[src/rtl/ctrl_types.sv]
// Shared types for the MP2 control FSM: datapath mux selects, RV32I encodings,
// FSM states, the opcode-to-state mapping and store byte-enable patterns.
package pcmux;
   typedef enum logic [1:0] {pc_plus4 = 2'b00, alu_out = 2'b01, alu_mod2 = 2'b10} pcmux_sel_t;
endpackage

package alumux;
   typedef enum logic {rs1_out = 1'b0, pc_out = 1'b1} alumux1_sel_t;
   typedef enum logic [2:0] {
      i_imm = 3'd0, u_imm = 3'd1, b_imm = 3'd2, s_imm = 3'd3, j_imm = 3'd4, rs2_out = 3'd5
   } alumux2_sel_t;
endpackage

package regfilemux;
   typedef enum logic [3:0] {
      alu_out = 4'd0, br_en = 4'd1, u_imm = 4'd2, lw = 4'd3, pc_plus4 = 4'd4,
      lb = 4'd5, lbu = 4'd6, lh = 4'd7, lhu = 4'd8
   } regfilemux_sel_t;
endpackage

package marmux;
   typedef enum logic {pc_out = 1'b0, alu_out = 1'b1} marmux_sel_t;
endpackage

package cmpmux;
   typedef enum logic {rs2_out = 1'b0, i_imm = 1'b1} cmpmux_sel_t;
endpackage

package ctrl_types;
   typedef enum logic [6:0] {
      op_lui   = 7'b0110111, op_auipc = 7'b0010111, op_jal   = 7'b1101111,
      op_jalr  = 7'b1100111, op_br    = 7'b1100011, op_load  = 7'b0000011,
      op_store = 7'b0100011, op_imm   = 7'b0010011, op_reg   = 7'b0110011,
      op_csr   = 7'b1110011
   } rv32i_opcode;

   typedef enum logic [2:0] {
      beq = 3'b000, bne = 3'b001, blt = 3'b100, bge = 3'b101, bltu = 3'b110, bgeu = 3'b111
   } branch_funct3_t;

   typedef enum logic [2:0] {
      lb = 3'b000, lh = 3'b001, lw = 3'b010, lbu = 3'b100, lhu = 3'b101
   } load_funct3_t;

   typedef enum logic [2:0] {sb = 3'b000, sh = 3'b001, sw = 3'b010} store_funct3_t;

   typedef enum logic [2:0] {
      add = 3'b000, sll = 3'b001, slt = 3'b010, sltu = 3'b011,
      axor = 3'b100, sr = 3'b101, aor = 3'b110, aand = 3'b111
   } arith_funct3_t;

   typedef enum logic [2:0] {
      alu_add = 3'b000, alu_sll = 3'b001, alu_sra = 3'b010, alu_sub = 3'b011,
      alu_xor = 3'b100, alu_srl = 3'b101, alu_or = 3'b110, alu_and = 3'b111
   } alu_ops;

   typedef enum logic [4:0] {
      s_fetch1, s_fetch2, s_fetch3, s_decode, s_imm, s_reg, s_lui, s_auipc, s_br,
      s_calc_addr, s_jal, s_jalr, s_ld1, s_ld2, s_st1, s_st2, s_halt
   } state_t;

   localparam logic [3:0] BE_WORD = 4'b1111;
   localparam logic [3:0] BE_HALF = 4'b0011;
   localparam logic [3:0] BE_BYTE = 4'b0001;

   // Unknown opcodes map to s_fetch1, which DECODE treats as an illegal instruction.
   function automatic state_t opcode_to_state(input logic [6:0] op);
      state_t s;
      s = s_fetch1;
      case (op)
         op_imm:            s = s_imm;
         op_reg:            s = s_reg;
         op_lui:            s = s_lui;
         op_auipc:          s = s_auipc;
         op_br:             s = s_br;
         op_load, op_store: s = s_calc_addr;
         op_jal:            s = s_jal;
         op_jalr:           s = s_jalr;
         default:           s = s_fetch1;
      endcase
      return s;
   endfunction
endpackage

[src/rtl/ctrl_mem_watchdog.sv]
// Memory wait-state watchdog with sticky mem_err; CTRL_PERF_CNT_EN adds the
// retired-instruction and stall counters.
module ctrl_mem_watchdog #(
   parameter int WATCHDOG_CYCLES = 1024
) (
   input  logic clk,
   input  logic rst,
   input  logic in_wait,
   input  logic mem_resp,
   output logic timeout,
   output logic mem_err
`ifdef CTRL_PERF_CNT_EN
  ,input  logic        load_pc,
   output logic [31:0] perf_retired,
   output logic [31:0] perf_stall
`endif
);
   localparam int CW = (WATCHDOG_CYCLES > 1) ? $clog2(WATCHDOG_CYCLES) : 1;

   logic          stall;
   logic [CW-1:0] wait_cnt;

   assign stall   = in_wait && !mem_resp;
   assign timeout = (WATCHDOG_CYCLES != 0) && stall && (wait_cnt == CW'(WATCHDOG_CYCLES - 1));

   always_ff @(posedge clk or negedge rst) begin
      // NOTE: state registers use non-blocking assignments so every flop samples pre-edge values.
      if (!rst) begin
         wait_cnt <= '0;
         mem_err  <= 1'b0;
      end else begin
         wait_cnt <= stall ? wait_cnt + 1'b1 : '0;
         if (timeout) mem_err <= 1'b1;
      end
   end

`ifdef CTRL_PERF_CNT_EN
   always_ff @(posedge clk or negedge rst) begin
      if (!rst) begin
         perf_retired <= '0;
         perf_stall   <= '0;
      end else begin
         if (load_pc) perf_retired <= perf_retired + 32'd1;
         if (stall)   perf_stall   <= perf_stall + 32'd1;
      end
   end
`endif
endmodule

[src/rtl/mp2_control.sv]
// Multicycle RV32I control FSM driving the MP2 datapath selects, loads and memory
// handshake. Define CTRL_PERF_CNT_EN to add perf_retired/perf_stall outputs.
module mp2_control
   import ctrl_types::*;
#(
   parameter int WATCHDOG_CYCLES = 1024
) (
   input  logic                       clk,
   input  logic                       rst,
   input  logic [6:0]                 opcode,
   input  logic [2:0]                 funct3,
   input  logic [6:0]                 funct7,
   input  logic                       br_en,
   input  logic [1:0]                 mem_addr_lo,
   input  logic                       mem_resp,
   output pcmux::pcmux_sel_t          pcmux_sel,
   output alumux::alumux1_sel_t       alumux1_sel,
   output alumux::alumux2_sel_t       alumux2_sel,
   output regfilemux::regfilemux_sel_t regfilemux_sel,
   output marmux::marmux_sel_t        marmux_sel,
   output cmpmux::cmpmux_sel_t        cmpmux_sel,
   output alu_ops                     aluop,
   output branch_funct3_t             cmpop,
   output logic                       load_pc,
   output logic                       load_ir,
   output logic                       load_regfile,
   output logic                       load_mar,
   output logic                       load_mdr,
   output logic                       load_data_out,
   output logic                       mem_read,
   output logic                       mem_write,
   output logic [3:0]                 mem_byte_enable,
   output logic                       illegal_insn,
   output logic                       mem_err
`ifdef CTRL_PERF_CNT_EN
  ,output logic [31:0]                perf_retired,
   output logic [31:0]                perf_stall
`endif
);
   state_t state_q, state_d;
   logic   in_wait, timeout, is_reg, unused_funct7;

   assign in_wait       = (state_q == s_fetch2) || (state_q == s_ld1) || (state_q == s_st1);
   assign is_reg        = (state_q == s_reg);
   assign unused_funct7 = ^{funct7[6], funct7[4:0]};

   ctrl_mem_watchdog #(.WATCHDOG_CYCLES(WATCHDOG_CYCLES)) u_watchdog (
      .clk          (clk),
      .rst          (rst),
      .in_wait      (in_wait),
      .mem_resp     (mem_resp),
      .timeout      (timeout),
      .mem_err      (mem_err)
`ifdef CTRL_PERF_CNT_EN
     ,.load_pc      (load_pc),
      .perf_retired (perf_retired),
      .perf_stall   (perf_stall)
`endif
   );

   always_ff @(posedge clk or negedge rst) begin
      if (!rst) state_q <= s_fetch1;
      else      state_q <= state_d;
   end

   always_comb begin
      // NOTE: every output is defaulted first so no path through the case can infer a latch.
      state_d         = state_q;
      pcmux_sel       = pcmux::pc_plus4;
      alumux1_sel     = alumux::rs1_out;
      alumux2_sel     = alumux::i_imm;
      regfilemux_sel  = regfilemux::alu_out;
      marmux_sel      = marmux::pc_out;
      cmpmux_sel      = cmpmux::rs2_out;
      aluop           = alu_add;
      cmpop           = beq;
      load_pc         = 1'b0;
      load_ir         = 1'b0;
      load_regfile    = 1'b0;
      load_mar        = 1'b0;
      load_mdr        = 1'b0;
      load_data_out   = 1'b0;
      mem_read        = 1'b0;
      mem_write       = 1'b0;
      mem_byte_enable = BE_WORD;
      illegal_insn    = 1'b0;

      case (state_q)
         s_fetch1: begin
            marmux_sel = marmux::pc_out;
            load_mar   = 1'b1;
            state_d    = s_fetch2;
         end
         s_fetch2: begin
            mem_read = 1'b1;
            load_mdr = 1'b1;
            if (mem_resp) state_d = s_fetch3;
         end
         s_fetch3: begin
            load_ir = 1'b1;
            state_d = s_decode;
         end
         s_decode: begin
            state_d = opcode_to_state(opcode);
            if (state_d == s_fetch1) begin
               illegal_insn = 1'b1;
               load_pc      = 1'b1;
            end
         end
         s_imm, s_reg: begin
            load_regfile = 1'b1;
            load_pc      = 1'b1;
            aluop        = alu_ops'(funct3);
            if (is_reg) alumux2_sel = alumux::rs2_out;
            case (arith_funct3_t'(funct3))
               slt, sltu: begin
                  cmpop          = (funct3 == sltu) ? bltu : blt;
                  regfilemux_sel = regfilemux::br_en;
                  if (!is_reg) cmpmux_sel = cmpmux::i_imm;
               end
               sr:  if (funct7[5]) aluop = alu_sra;
               add: if (is_reg && funct7[5]) aluop = alu_sub;
               default: ;
            endcase
            state_d = s_fetch1;
         end
         s_lui: begin
            regfilemux_sel = regfilemux::u_imm;
            load_regfile   = 1'b1;
            load_pc        = 1'b1;
            state_d        = s_fetch1;
         end
         s_auipc: begin
            alumux1_sel  = alumux::pc_out;
            alumux2_sel  = alumux::u_imm;
            load_regfile = 1'b1;
            load_pc      = 1'b1;
            state_d      = s_fetch1;
         end
         s_br: begin
            cmpop       = branch_funct3_t'(funct3);
            alumux1_sel = alumux::pc_out;
            alumux2_sel = alumux::b_imm;
            pcmux_sel   = br_en ? pcmux::alu_out : pcmux::pc_plus4;
            load_pc     = 1'b1;
            state_d     = s_fetch1;
         end
         s_jal, s_jalr: begin
            regfilemux_sel = regfilemux::pc_plus4;
            load_regfile   = 1'b1;
            load_pc        = 1'b1;
            if (state_q == s_jal) begin
               alumux1_sel = alumux::pc_out;
               alumux2_sel = alumux::j_imm;
               pcmux_sel   = pcmux::alu_out;
            end else begin
               pcmux_sel   = pcmux::alu_mod2;
            end
            state_d = s_fetch1;
         end
         s_calc_addr: begin
            marmux_sel = marmux::alu_out;
            load_mar   = 1'b1;
            if (opcode == op_store) begin
               alumux2_sel   = alumux::s_imm;
               load_data_out = 1'b1;
               state_d       = s_st1;
            end else begin
               state_d       = s_ld1;
            end
         end
         s_ld1: begin
            mem_read = 1'b1;
            load_mdr = 1'b1;
            if (mem_resp) state_d = s_ld2;
         end
         s_ld2: begin
            case (load_funct3_t'(funct3))
               lb:      regfilemux_sel = regfilemux::lb;
               lh:      regfilemux_sel = regfilemux::lh;
               lbu:     regfilemux_sel = regfilemux::lbu;
               lhu:     regfilemux_sel = regfilemux::lhu;
               default: regfilemux_sel = regfilemux::lw;
            endcase
            load_regfile = 1'b1;
            load_pc      = 1'b1;
            state_d      = s_fetch1;
         end
         s_st1: begin
            mem_write = 1'b1;
            case (store_funct3_t'(funct3))
               sb:      mem_byte_enable = BE_BYTE << mem_addr_lo;
               sh:      mem_byte_enable = BE_HALF << {mem_addr_lo[1], 1'b0};
               default: mem_byte_enable = BE_WORD;
            endcase
            if (mem_resp) state_d = s_st2;
         end
         s_st2: begin
            load_pc = 1'b1;
            state_d = s_fetch1;
         end
         default: state_d = s_halt;
      endcase

      if (timeout) state_d = s_halt;
   end
endmodule

[config.mk]
export PLATFORM = ihp-sg13g2
export DESIGN_NAME = mp2_control
export DESIGN_NICKNAME = d
export VERILOG_FILES = /design/src/rtl/ctrl_types.sv /design/src/rtl/ctrl_mem_watchdog.sv /design/src/rtl/mp2_control.sv
export SDC_FILE = /design/constraint.sdc
export NUM_CORES = 1
export LEC_CHECK = 0
export BUFFER_PORTS_ARGS = -buffer_cell sg13g2_buf_1
export CORE_AREA = 18 18 85 95
export DETAILED_ROUTE_END_ITERATION = 8
export DIE_AREA = 0 0 103 113
export PLACE_DENSITY_LB_ADDON = 0.08
export SLEW_MARGIN = 0
export SYNTH_ARGS = -nofsm -noshare
export SYNTH_HDL_FRONTEND = slang
export SYNTH_SLANG_ARGS = --single-unit
[constraint.sdc]
create_clock -name clk -period 1.12 [get_ports clk]
set_input_delay 0.224 -clock clk [delete_from_list [all_inputs] [get_ports clk]]
set_output_delay 0.224 -clock clk [all_outputs]
set_load 0.1 [all_outputs]
==> results by group, run 1 <==
Global route
  • Largest net degree at the start of global routing: 9
  • GRT Util Overall: 0.0904
  • Vias in the first global route: 1756
  • Overflow after GRT: 0
  • Initial antenna violation count: 0
  • First-pass GRT wire length: 11600 microns

Setup path
  • CP Class: flip-flop to output pin
  • Crit-path leading delay family: simple AND/OR/NAND/NOR gates
  • Kind of end point of the critical path: output pin
  • Buf/Inv on CP: 3
  • Req. time, crit path: 900 ps
  • Most frequent CP cell: buf_8
  • Max incr delay on CP: 190 ps
  • Crit path max fanout: 6
  • Crit-path slowest cell: dfrbpq_2
  • Worst Setup Start Kind: flip-flop
  • Arr. time, crit path: 1210 ps
  • Worst path cell trace: buf_2, buf_8, nand3b_1, nor2_2, and2_2, o21ai_1, buf_8

Die
  • Core box area: 5040 sq um
  • Die X: 103 microns
  • IO Pins: 55
  • Starting Density: 0.477
  • Tap cells: 0
  • Die Y: 113 microns
  • Full die area: 11600 sq um
  • Row cnt: 20

Final layout
  • Layout cell share with drive strength beyond 1: 0.429
  • Fin cells: 317
  • Final Cell Area: 4430 sq um
  • Syn-to-layout area delta: 83.9%
  • Diodes inserted: 0
  • FILL cells: 158
  • Nets: 339

STA
  • Final worst slack: -315 ps
  • Post-Route Skew: 5.67 ps
  • Final-report max-slew violation count: 0
  • Max-Slew Margin vs Limit: 0.904
  • Fin crit period: 1430 ps
  • Max-fanout violation count: 0
  • Fin crit share: 1.28
  • Hold Vio Cnt, Final: 0
  • Fmax: 697 MHz
  • Final setup viols: 44
  • Worst-margin pin slew: 240 ps
  • Unrepaired setup endpoints after global routing: true

Route
  • Vias: 1965
  • DRC violations left: 0
  • Vias per cell: 6.20
  • Iteration-0 DRC count of the detailed router: 197
  • Routed wire length: 8030 microns
  • WL/cell: 25.3 microns
  • Final ANT Viol Nets: 0
  • TritonRoute pass-1 iters: 5

CTS
  • Longest Clk Path Bufs: 2
  • Total clock sinks: 16
  • Clock Tree Root: buf_4
  • CTS buffer count: 5
  • CTS Hold Bufs: 0
  • CTS tree: done
  • Htree depth: 2
  • Clock latency on the worst-skew pair: 180 ps
  • Reg clk slew, reported paths: 40 ps

Synth
  • Synth area leaders: dfrbpq_1 33%, nor2_1 8.4%, o21ai_1 7.5%
  • Share of the synthesized area in the top cell type: 0.326
  • Syn Inst Count: 191
  • Syn_area_per_cell: 12.6 sq um
  • Most frequent cell after synthesis: nor2_1
  • Yosys cell types: 30
  • Sequential area share after synthesis: 0.326
  • Most common flop cell mapped by yosys: dfrbpq_1
  • FF+latch count, synth: 16
  • Mapped cell area: 2410 sq um
  • Net Count, Synth: 214
  • Yosys top cell by area: dfrbpq_1
  • Synth warn: 1
  • Most frequent cells after synthesis: 28 x nor2_1, 20 x o21ai_1, 16 x dfrbpq_1, 15 x a21oi_1, 15 x nand2_1

Power and ir drop
  • Worst IR Drop VDD: 4.10 mV
  • P_leak: 95.7 nW
  • Power per cell area: 265 nW/um^2

Place
  • Placed Area: 3700 sq um
  • IO Port Bufs: 48
  • GP Congestion: 0.514
  • Placement Setup Slack: -177 ps
  • Placed cell count: 283
  • Hpwl dp: 5140 microns

Status
  • Outcome: finished, violations left
  • Violated checks: setup timing

Job
  • Max Cap Viol: 0

Min path
  • Worst hold-check path type: flip-flop to flip-flop
==> layout make-up <==
| class | count | area [sq um] | area share |
|---|---|---|---|
| Sequential cell | 16 | 793 | 0.179 |
| Timing Repair Buffer | 129 | 1760 | 0.398 |
| Multi-Input combinational cell | 150 | 1670 | 0.377 |
| Clock buffer | 8 | 94.3 | 0.0213 |
| Inverter | 14 | 107 | 0.0242 |
==> metal layers <==
| layer | vias to the layer above | wire length (microns) | global-route usage |
|---|---|---|---|
| Metal1 | 907 | - | - |
| Metal2 | 920 | 4210 | 0.273 |
| Metal3 | 138 | 2960 | 0.108 |
| Metal4 | 0 | 868 | 0.00871 |
| Metal5 | - | 0 | 0 |
==> placed cells by master (no fill, tap or decap), types with 4 or more instances in the layout <==
| cell type | count |
|---|---|
| nand2_2 | 4 |
| a21oi_2 | 12 |
| nor3_2 | 8 |
| nor2_2 | 21 |
| xnor2_1 | 4 |
| dfrbpq_1 | 11 |
| o21ai_1 | 20 |
| or2_1 | 4 |
| nor2_1 | 7 |
| nand2b_1 | 4 |
| nand2_1 | 11 |
| buf_1 | 69 |
| buf_2 | 20 |
| nand4_1 | 5 |
| dfrbpq_2 | 5 |
| inv_1 | 9 |
| xor2_1 | 6 |
| nand3_1 | 7 |
| buf_8 | 29 |
| buf_4 | 12 |
| a21oi_1 | 4 |
| buf_16 | 7 |
==> path summary, 6_finish.rpt <==
kind	start	to	slack, ps	cells past startpoint
max	state_q[0]$_DFFE_PN0P_	mem_byte_enable[1]	-310	7
min	u_watchdog.mem_err$_DFFE_PN0P_	u_watchdog.mem_err$_DFFE_PN0P_	300	2
max reg2reg	state_q[0]$_DFFE_PN0P_	state_q[0]$_DFFE_PN0P_	-180	10
min reg2reg	u_watchdog.mem_err$_DFFE_PN0P_	u_watchdog.mem_err$_DFFE_PN0P_	300	2
max in group asynchronous	rst	u_watchdog.wait_cnt[4]$_DFF_PN0_	490	2
min in group asynchronous	rst	u_watchdog.mem_err$_DFFE_PN0P_	390	1
==> stage by stage <==
stage / setup TNS (ps) / power [mW] / hold WS [ps] / utilization
after floorplan: -7860 / 0.800 / 280 / -
after global placement: -631 / 0.839 / 271 / 0.733
after detailed placement: -964 / 0.844 / 279 / 0.733
after CTS: -6450 / 1.17 / 292 / 0.829
after global routing: -9230 / 1.21 / 333 / 0.878
final: -6650 / 1.17 / 300 / 0.878
==> timing repair <==
action,4_1_cts,5_1_grt
setup buffers,21,15
endpoints found under the setup margin,35,47
resized for setup,41,39
pin swaps,17,35
==> state kept, by name, summed over array words and instances (netlist names) <==
register             cells
u_watchdog.wait_cnt     10
state_q                  5
u_watchdog.mem_err       1
==> tightest hold or removal path, stage by stage, from the launching register on <==
cell and delay, ps:
dfrbpq_1 180, inv_1 40, o21ai_1 50
==> power breakdown <==
part / internal (mW) / switching [mW]
combinational: 0.0313 / 0.0460
sequential: 0.762 / 0
clock: 0.194 / 0.142
==> kinds of logic (layout without fill, tap and decap cells) <==
logic type / after synthesis / after routing / synth area share
AOI/OAI and AO/OA: 38 / 38 / 0.147
xor gates and xnor gates: 10 / 10 / 0.0603
buffers and inverters: 25 / 151 / 0.0806
DFF: 16 / 16 / 0.326
muxes: 1 / 1 / 0.00754
and+or+nand+nor: 101 / 101 / 0.379
Power figures use the tool's default switching activity.
==> inputs of run 2 (changes only) <==
--- a/config.mk
+++ b/config.mk
@@ -5,10 +5,11 @@
 export SDC_FILE = /design/constraint.sdc
 export NUM_CORES = 1
 export LEC_CHECK = 0
+export ABC_AREA = 1
 export BUFFER_PORTS_ARGS = -buffer_cell sg13g2_buf_1
-export CORE_AREA = 18 18 85 95
+export CORE_AREA = 18 18 82 92
 export DETAILED_ROUTE_END_ITERATION = 8
-export DIE_AREA = 0 0 103 113
+export DIE_AREA = 0 0 100 110
 export PLACE_DENSITY_LB_ADDON = 0.08
 export SLEW_MARGIN = 0
 export SYNTH_ARGS = -nofsm -noshare
==> results by group, run 2 <==
Die
  • Die X: 100 microns
  • Die Y: 110 microns
  • Full die area: 11000 sq um
  • Tap cells: 0
  • Row cnt: 19
  • IO Pins: 55
  • Core box area: 4550 sq um
  • Starting Density: 0.476

Job
  • Max Cap Viol: 0

Synth
  • Yosys cell types: 22
  • Sequential area share after synthesis: 0.362
  • Most common flop cell mapped by yosys: dfrbpq_1
  • Yosys top cell by area: dfrbpq_1
  • Net Count, Synth: 214
  • Mapped cell area: 2170 sq um
  • Most frequent cells after synthesis: 39 x inv_1, 39 x nor2_1, 25 x nand2_1, 16 x dfrbpq_1
  • Synth area leaders: dfrbpq_1 36%, nor2_1 13%, inv_1 9.8%
  • Synth warn: 1
  • Syn_area_per_cell: 11.4 sq um
  • Syn Inst Count: 191
  • Share of the synthesized area in the top cell type: 0.362
  • FF+latch count, synth: 16

Global route
  • Initial antenna violation count: 0
  • Vias in the first global route: 1852
  • Overflow after GRT: 0
  • GRT Util Overall: 0.103
  • Largest net degree at the start of global routing: 8
  • First-pass GRT wire length: 12400 microns

CTS
  • Total clock sinks: 16
  • Htree depth: 2
  • CTS tree: done
  • Clock latency on the worst-skew pair: 190 ps
  • Reg clk slew, reported paths: 40 ps
  • Clock Tree Root: buf_4
  • CTS buffer count: 5
  • Longest Clk Path Bufs: 2

Setup path
  • Buf/Inv on CP: 3
  • Worst Setup Start Kind: flip-flop
  • Kind of end point of the critical path: output pin
  • Max incr delay on CP: 210 ps
  • Crit-path slowest cell: dfrbpq_2
  • Crit-path leading delay family: simple AND/OR/NAND/NOR gates
  • Arr. time, crit path: 1370 ps
  • Worst path cell trace: nor2_2, inv_2, nor2_2, inv_2, nor2_2, nor2_2, nand3b_1, o21ai_1, buf_8
  • Req. time, crit path: 900 ps
  • Most frequent CP cell: nor2_2
  • Crit path max fanout: 4
  • CP Class: flip-flop to output pin

Final layout
  • Syn-to-layout area delta: 102%
  • FILL cells: 68
  • Reg with most FFs: u_watchdog.wait_cnt
  • Fin cells: 338
  • Storage element area: 793 sq um
  • Biggest registers after layout: u_watchdog.wait_cnt: 10 flops, state_q: 5 flops, u_watchdog.mem_err: 1 flops
  • Nets: 360
  • Multi-input logic area: 1410 sq um
  • Commonest non-fill, non-tap cell in the layout: buf_1
  • Most frequent cells in the layout: 86 x buf_1, 33 x buf_8, 22 x nor2_2
  • Final Cell Area: 4390 sq um
  • Diodes inserted: 0
  • Layout cell share with drive strength beyond 1: 0.441
  • Largest register FFs: 10
  • Utilization after layout: 0.964

STA
  • Max-Slew Margin vs Limit: 0.877
  • Hold Vio Cnt, Final: 0
  • Fin Hold WS: 290 ps
  • Unrepaired setup endpoints after global routing: true
  • Final worst slack: -474 ps
  • Fin crit share: 1.42
  • Final-report max-slew violation count: 0
  • Post-Route Skew: 6.35 ps
  • Fmax: 627 MHz
  • Fin crit period: 1590 ps
  • Max-fanout violation count: 0
  • Worst-margin pin slew: 309 ps
  • Final setup viols: 47

Power and ir drop
  • Switching portion of total power: 0.179
  • Power per cell area: 274 nW/um^2
  • Int Pwr: 0.989 mW
  • Seq pwr share: 0.638
  • P_leak: 79.5 nW
  • Worst IR Drop VDD: 6.52 mV
  • Comb power frac: 0.077
  • Psw: 0.215 mW
  • Clk pwr share: 0.285

Place
  • Hpwl dp: 5400 microns
  • Placed Area: 3640 sq um
  • Placed cell count: 303
  • IO Port Bufs: 48
  • Placement Setup Slack: -238 ps
  • GP Congestion: 0.455

Min path
  • Worst hold-check path type: flip-flop to flip-flop

Route
  • Vias: 2224
  • Final ANT Viol Nets: 0
  • Iteration-0 DRC count of the detailed router: 290
  • Vias per cell: 6.58
  • WL/cell: 31.8 microns
  • DRC violations left: 0
  • Routed wire length: 10800 microns
  • TritonRoute pass-1 iters: 5

Status
  • Violated checks: setup timing
  • Outcome: finished, violations left
run 2: cells by family (layout without fill, tap and decap cells):
kind of cell	count (synthesis)	in the layout	share of synthesized area
buffers and inverters	42	189	0.111
flip-flops	16	16	0.362
AO/OA/AOI/OAI	29	29	0.127
XOR/XNOR	1	1	0.00669
AND/OR/NAND/NOR	103	103	0.393
run 2: worst reg2reg max path, stage by stage (launching register included):
cell and delay [ps]:
dfrbpq_2 220, buf_1 100, nand3_1 170, buf_1 130, buf_1 80, nor2_2 60, buf_2 100, inv_2 40
nor2_2 100, a22oi_1 100, nand2_1 70, nand2_1 80, nand2_1 50
run 2: metal layers:
| layer | vias to the layer above | global-route usage | routed length, microns |
|---|---|---|---|
| Metal5 | - | 0 | 0 |
| Metal3 | 307 | 0.127 | 3560 |
| Metal2 | 1008 | 0.284 | 4760 |
| Metal4 | 0 | 0.0176 | 2450 |
| Metal1 | 909 | - | - |
run 2: repair_timing:
item | in CTS | in global routing
setup endpoints to repair | 45 | 47
pin swaps | 19 | 20
setup buffers | 17 | 16
hold buffers | 0 | 0
resized for setup | 36 | 42
run 2: stage by stage:
step / setup TNS [ps] / power, mW
finish: -14020 / 1.20
global route: -16030 / 1.23
CTS: -6080 / 1.18
detailed placement: -1810 / 0.852
global placement: -416 / 0.846
floorplan: -10100 / 0.803
run 2: path summary, 6_finish.rpt:
path                                                    end                             start  depth (start not counted)  slack [ps]
max                                                cmpop[1]            state_q[4]$_DFFE_PN0P_                          9        -470
min reg2reg                u_watchdog.wait_cnt[0]$_DFF_PN0_  u_watchdog.wait_cnt[0]$_DFF_PN0_                          1         290
min in group asynchronous  u_watchdog.wait_cnt[6]$_DFF_PN0_                               rst                          1         320
min                        u_watchdog.wait_cnt[0]$_DFF_PN0_  u_watchdog.wait_cnt[0]$_DFF_PN0_                          1         290
max in group asynchronous  u_watchdog.wait_cnt[9]$_DFF_PN0_                               rst                          2         530
max reg2reg                          state_q[0]$_DFFE_PN0P_            state_q[0]$_DFFE_PN0P_                         12        -280
run 2: area by class of cell:
class,count,share of cell area
Inverter,40,0.0608
Multi-Input combinational cell,133,0.321
Clock buffer,8,0.0215
Timing Repair Buffer,141,0.416
Sequential cell,16,0.181
run 2: power by group through the flow:
stage,registers (mW),clock network (mW),logic [mW]
after floorplan,0.783,0,0.0202
after global placement,0.777,0,0.0695
after detailed placement,0.777,0,0.0752
after CTS,0.768,0.333,0.0761
after global routing,0.768,0.363,0.0982
final,0.768,0.343,0.0925
==> inputs of run 3 (changes only) <==
--- a/config.mk
+++ b/config.mk
@@ -7,9 +7,9 @@
 export LEC_CHECK = 0
 export ABC_AREA = 1
 export BUFFER_PORTS_ARGS = -buffer_cell sg13g2_buf_1
-export CORE_AREA = 18 18 82 92
+export CORE_AREA = 18 18 85 88
 export DETAILED_ROUTE_END_ITERATION = 8
-export DIE_AREA = 0 0 100 110
+export DIE_AREA = 0 0 103 106
 export PLACE_DENSITY_LB_ADDON = 0.08
 export SLEW_MARGIN = 0
 export SYNTH_ARGS = -nofsm -noshare
==> results by group, run 3 (synthesis results as in run 2) <==
Global route
  • Vias in the first global route: 1836
  • Overflow after GRT: 0
  • Initial antenna violation count: 0
  • First-pass GRT wire length: 11800 microns
  • Largest net degree at the start of global routing: 9
  • GRT Util Overall: 0.0974

Final layout
  • Largest register FFs: 10
  • Most frequent cells in the layout: 78 x buf_1, 31 x buf_8, 23 x inv_1, 23 x buf_2, 21 x nor2_2
  • Nets: 353
  • Layout cell share with drive strength beyond 1: 0.429
  • Utilization after layout: 0.958
  • Reg with most FFs: u_watchdog.wait_cnt
  • Diodes inserted: 0
  • Commonest non-fill, non-tap cell in the layout: buf_1
  • Syn-to-layout area delta: 101%
  • Biggest registers after layout: u_watchdog.wait_cnt: 10 flops, state_q: 5 flops, u_watchdog.mem_err: 1 flops

Route
  • WL/cell: 29.3 microns
  • TritonRoute pass-1 iters: 4
  • DRT Metal2 WL: 4820 microns
  • Routed wl Metal3: 3480 microns
  • Vias per cell: 6.35
  • Routed wire length: 9690 microns
  • Iteration-0 DRC count of the detailed router: 295
  • Routed Metal4 length: 1380 microns
  • Vias: 2103
  • Final ANT Viol Nets: 0
  • DRC violations left: 0

Job
  • Max Cap Viol: 0

CTS
  • Htree depth: 2
  • Longest Clk Path Bufs: 2
  • CTS tree: done
  • Reg clk slew, reported paths: 60 ps
  • Clock latency on the worst-skew pair: 190 ps
  • CTS buffer count: 5
  • Total clock sinks: 16
  • Clock Tree Root: buf_2

Die
  • Full die area: 10900 sq um
  • Starting Density: 0.478
  • Die Y: 106 microns
  • Row cnt: 18
  • Tap cells: 0
  • IO Pins: 55
  • Die X: 103 microns
  • Core box area: 4540 sq um

STA
  • Post-Route Skew: 3.57 ps
  • Final setup viols: 47
  • Fin crit period: 1520 ps
  • Fmax: 660 MHz
  • Max-fanout violation count: 0
  • Max-Slew Margin vs Limit: 0.887
  • Final worst slack: -396 ps
  • Fin crit share: 1.35
  • Hold Vio Cnt, Final: 0
  • Worst-margin pin slew: 283 ps
  • Unrepaired setup endpoints after global routing: true
  • Setup total negative slack: -10490 ps
  • Final-report max-slew violation count: 0

Setup path
  • Req. time, crit path: 900 ps
  • Worst path cell trace: nor2_2, inv_2, nor2_2, buf_1, buf_2, nand2_2, o21ai_1, nor3_2, nand3_1, buf_8
  • Max incr delay on CP: 220 ps
  • Worst Reg-to-Reg Cells: 11
  • Arr. time, crit path: 1290 ps
  • Crit-path slowest cell: dfrbpq_2
  • Worst Setup Start Kind: flip-flop
  • Worst reg2reg endpoint: state_q[1]$_DFFE_PN0P_
  • Worst R2R Setup Slack: -150 ps
  • Reg-to-reg critical path startpoint: state_q[4]$_DFFE_PN0P_
  • CP Class: flip-flop to output pin
  • Most frequent CP cell: nor2_2
  • Kind of end point of the critical path: output pin
  • Crit path max fanout: 5

Min path
  • Worst hold-check path type: flip-flop to flip-flop
  • Hold EP: u_watchdog.wait_cnt[0]$_DFF_PN0_
  • Worst hold start: u_watchdog.wait_cnt[0]$_DFF_PN0_
  • Hold Path Stages: 1

Place
  • Placement Setup Slack: -125 ps
  • IO Port Bufs: 48
  • GP Congestion: 0.503
  • Hpwl dp: 5410 microns

Power and ir drop
  • Total power: 1.11 mW
  • P_leak: 79.7 nW
  • Worst IR Drop VDD: 7.61 mV
  • Power per cell area: 256 nW/um^2

Status
  • Outcome: finished, violations left
  • Violated checks: setup timing
==> run 3: layout make-up <==
class,instances,area [sq um]
Timing Repair Buffer,134,1860
Inverter,40,256
Sequential cell,16,793
Multi-Input combinational cell,133,1370
Fill cell,73,189
Clock buffer,8,67.1
==> run 3: metrics by stage <==
step,cells,area (sq um),hold WS (ps)
after global routing,331,4350,322
after CTS,324,4020,298
final,331,4350,299
after detailed placement,299,3610,281
after floorplan,191,2330,256
after global placement,299,3610,267
==> run 3: repair_timing <==
item,4_1_cts,5_1_grt
setup endpoints to repair,42,47
setup buffers,21,16
gates resized for setup,30,43
pin swaps,19,20
hold buffers,0,0
==> run 3: where the power goes <==
| group | total (mW) | internal, mW | switching, mW |
|---|---|---|---|
| logic | 0.0883 | 0.0281 | 0.0601 |
| clock network | 0.261 | 0.118 | 0.142 |
| registers | 0.764 | 0.763 | 0.000592 |
==> run 3: critical path: cells and delay by family, from the launching register on <==
family	cells	cell delay, ps
and+or+nand+nor	5	420
AOI/OAI and AO/OA	1	120
buffers and inverters	4	340
DFF	1	220
==> run 3: how the worst max path moves through the flow <==
stage	endpoint	slack (ps)	depth (start not counted)	start
floorplan	load_pc	-820	6	state_q[1]$_DFFE_PN0P_
global placement	regfilemux_sel[0]	-70	10	state_q[4]$_DFFE_PN0P_
detailed placement	cmpop[1]	-130	9	state_q[4]$_DFFE_PN0P_
CTS	cmpop[1]	-270	9	state_q[4]$_DFFE_PN0P_
global route	load_pc	-470	10	state_q[4]$_DFFE_PN0P_
finish	load_pc	-400	10	state_q[4]$_DFFE_PN0P_
==> run 3: layer usage <==
| layer | global-route usage | up-vias | part of all wire |
|---|---|---|---|
| Metal1 | - | 897 | - |
| Metal2 | 0.281 | 989 | 0.50 |
| Metal3 | 0.122 | 214 | 0.36 |
| Metal4 | 0.0135 | 3 | 0.14 |
| Metal5 | 0 | - | 0.0013 |
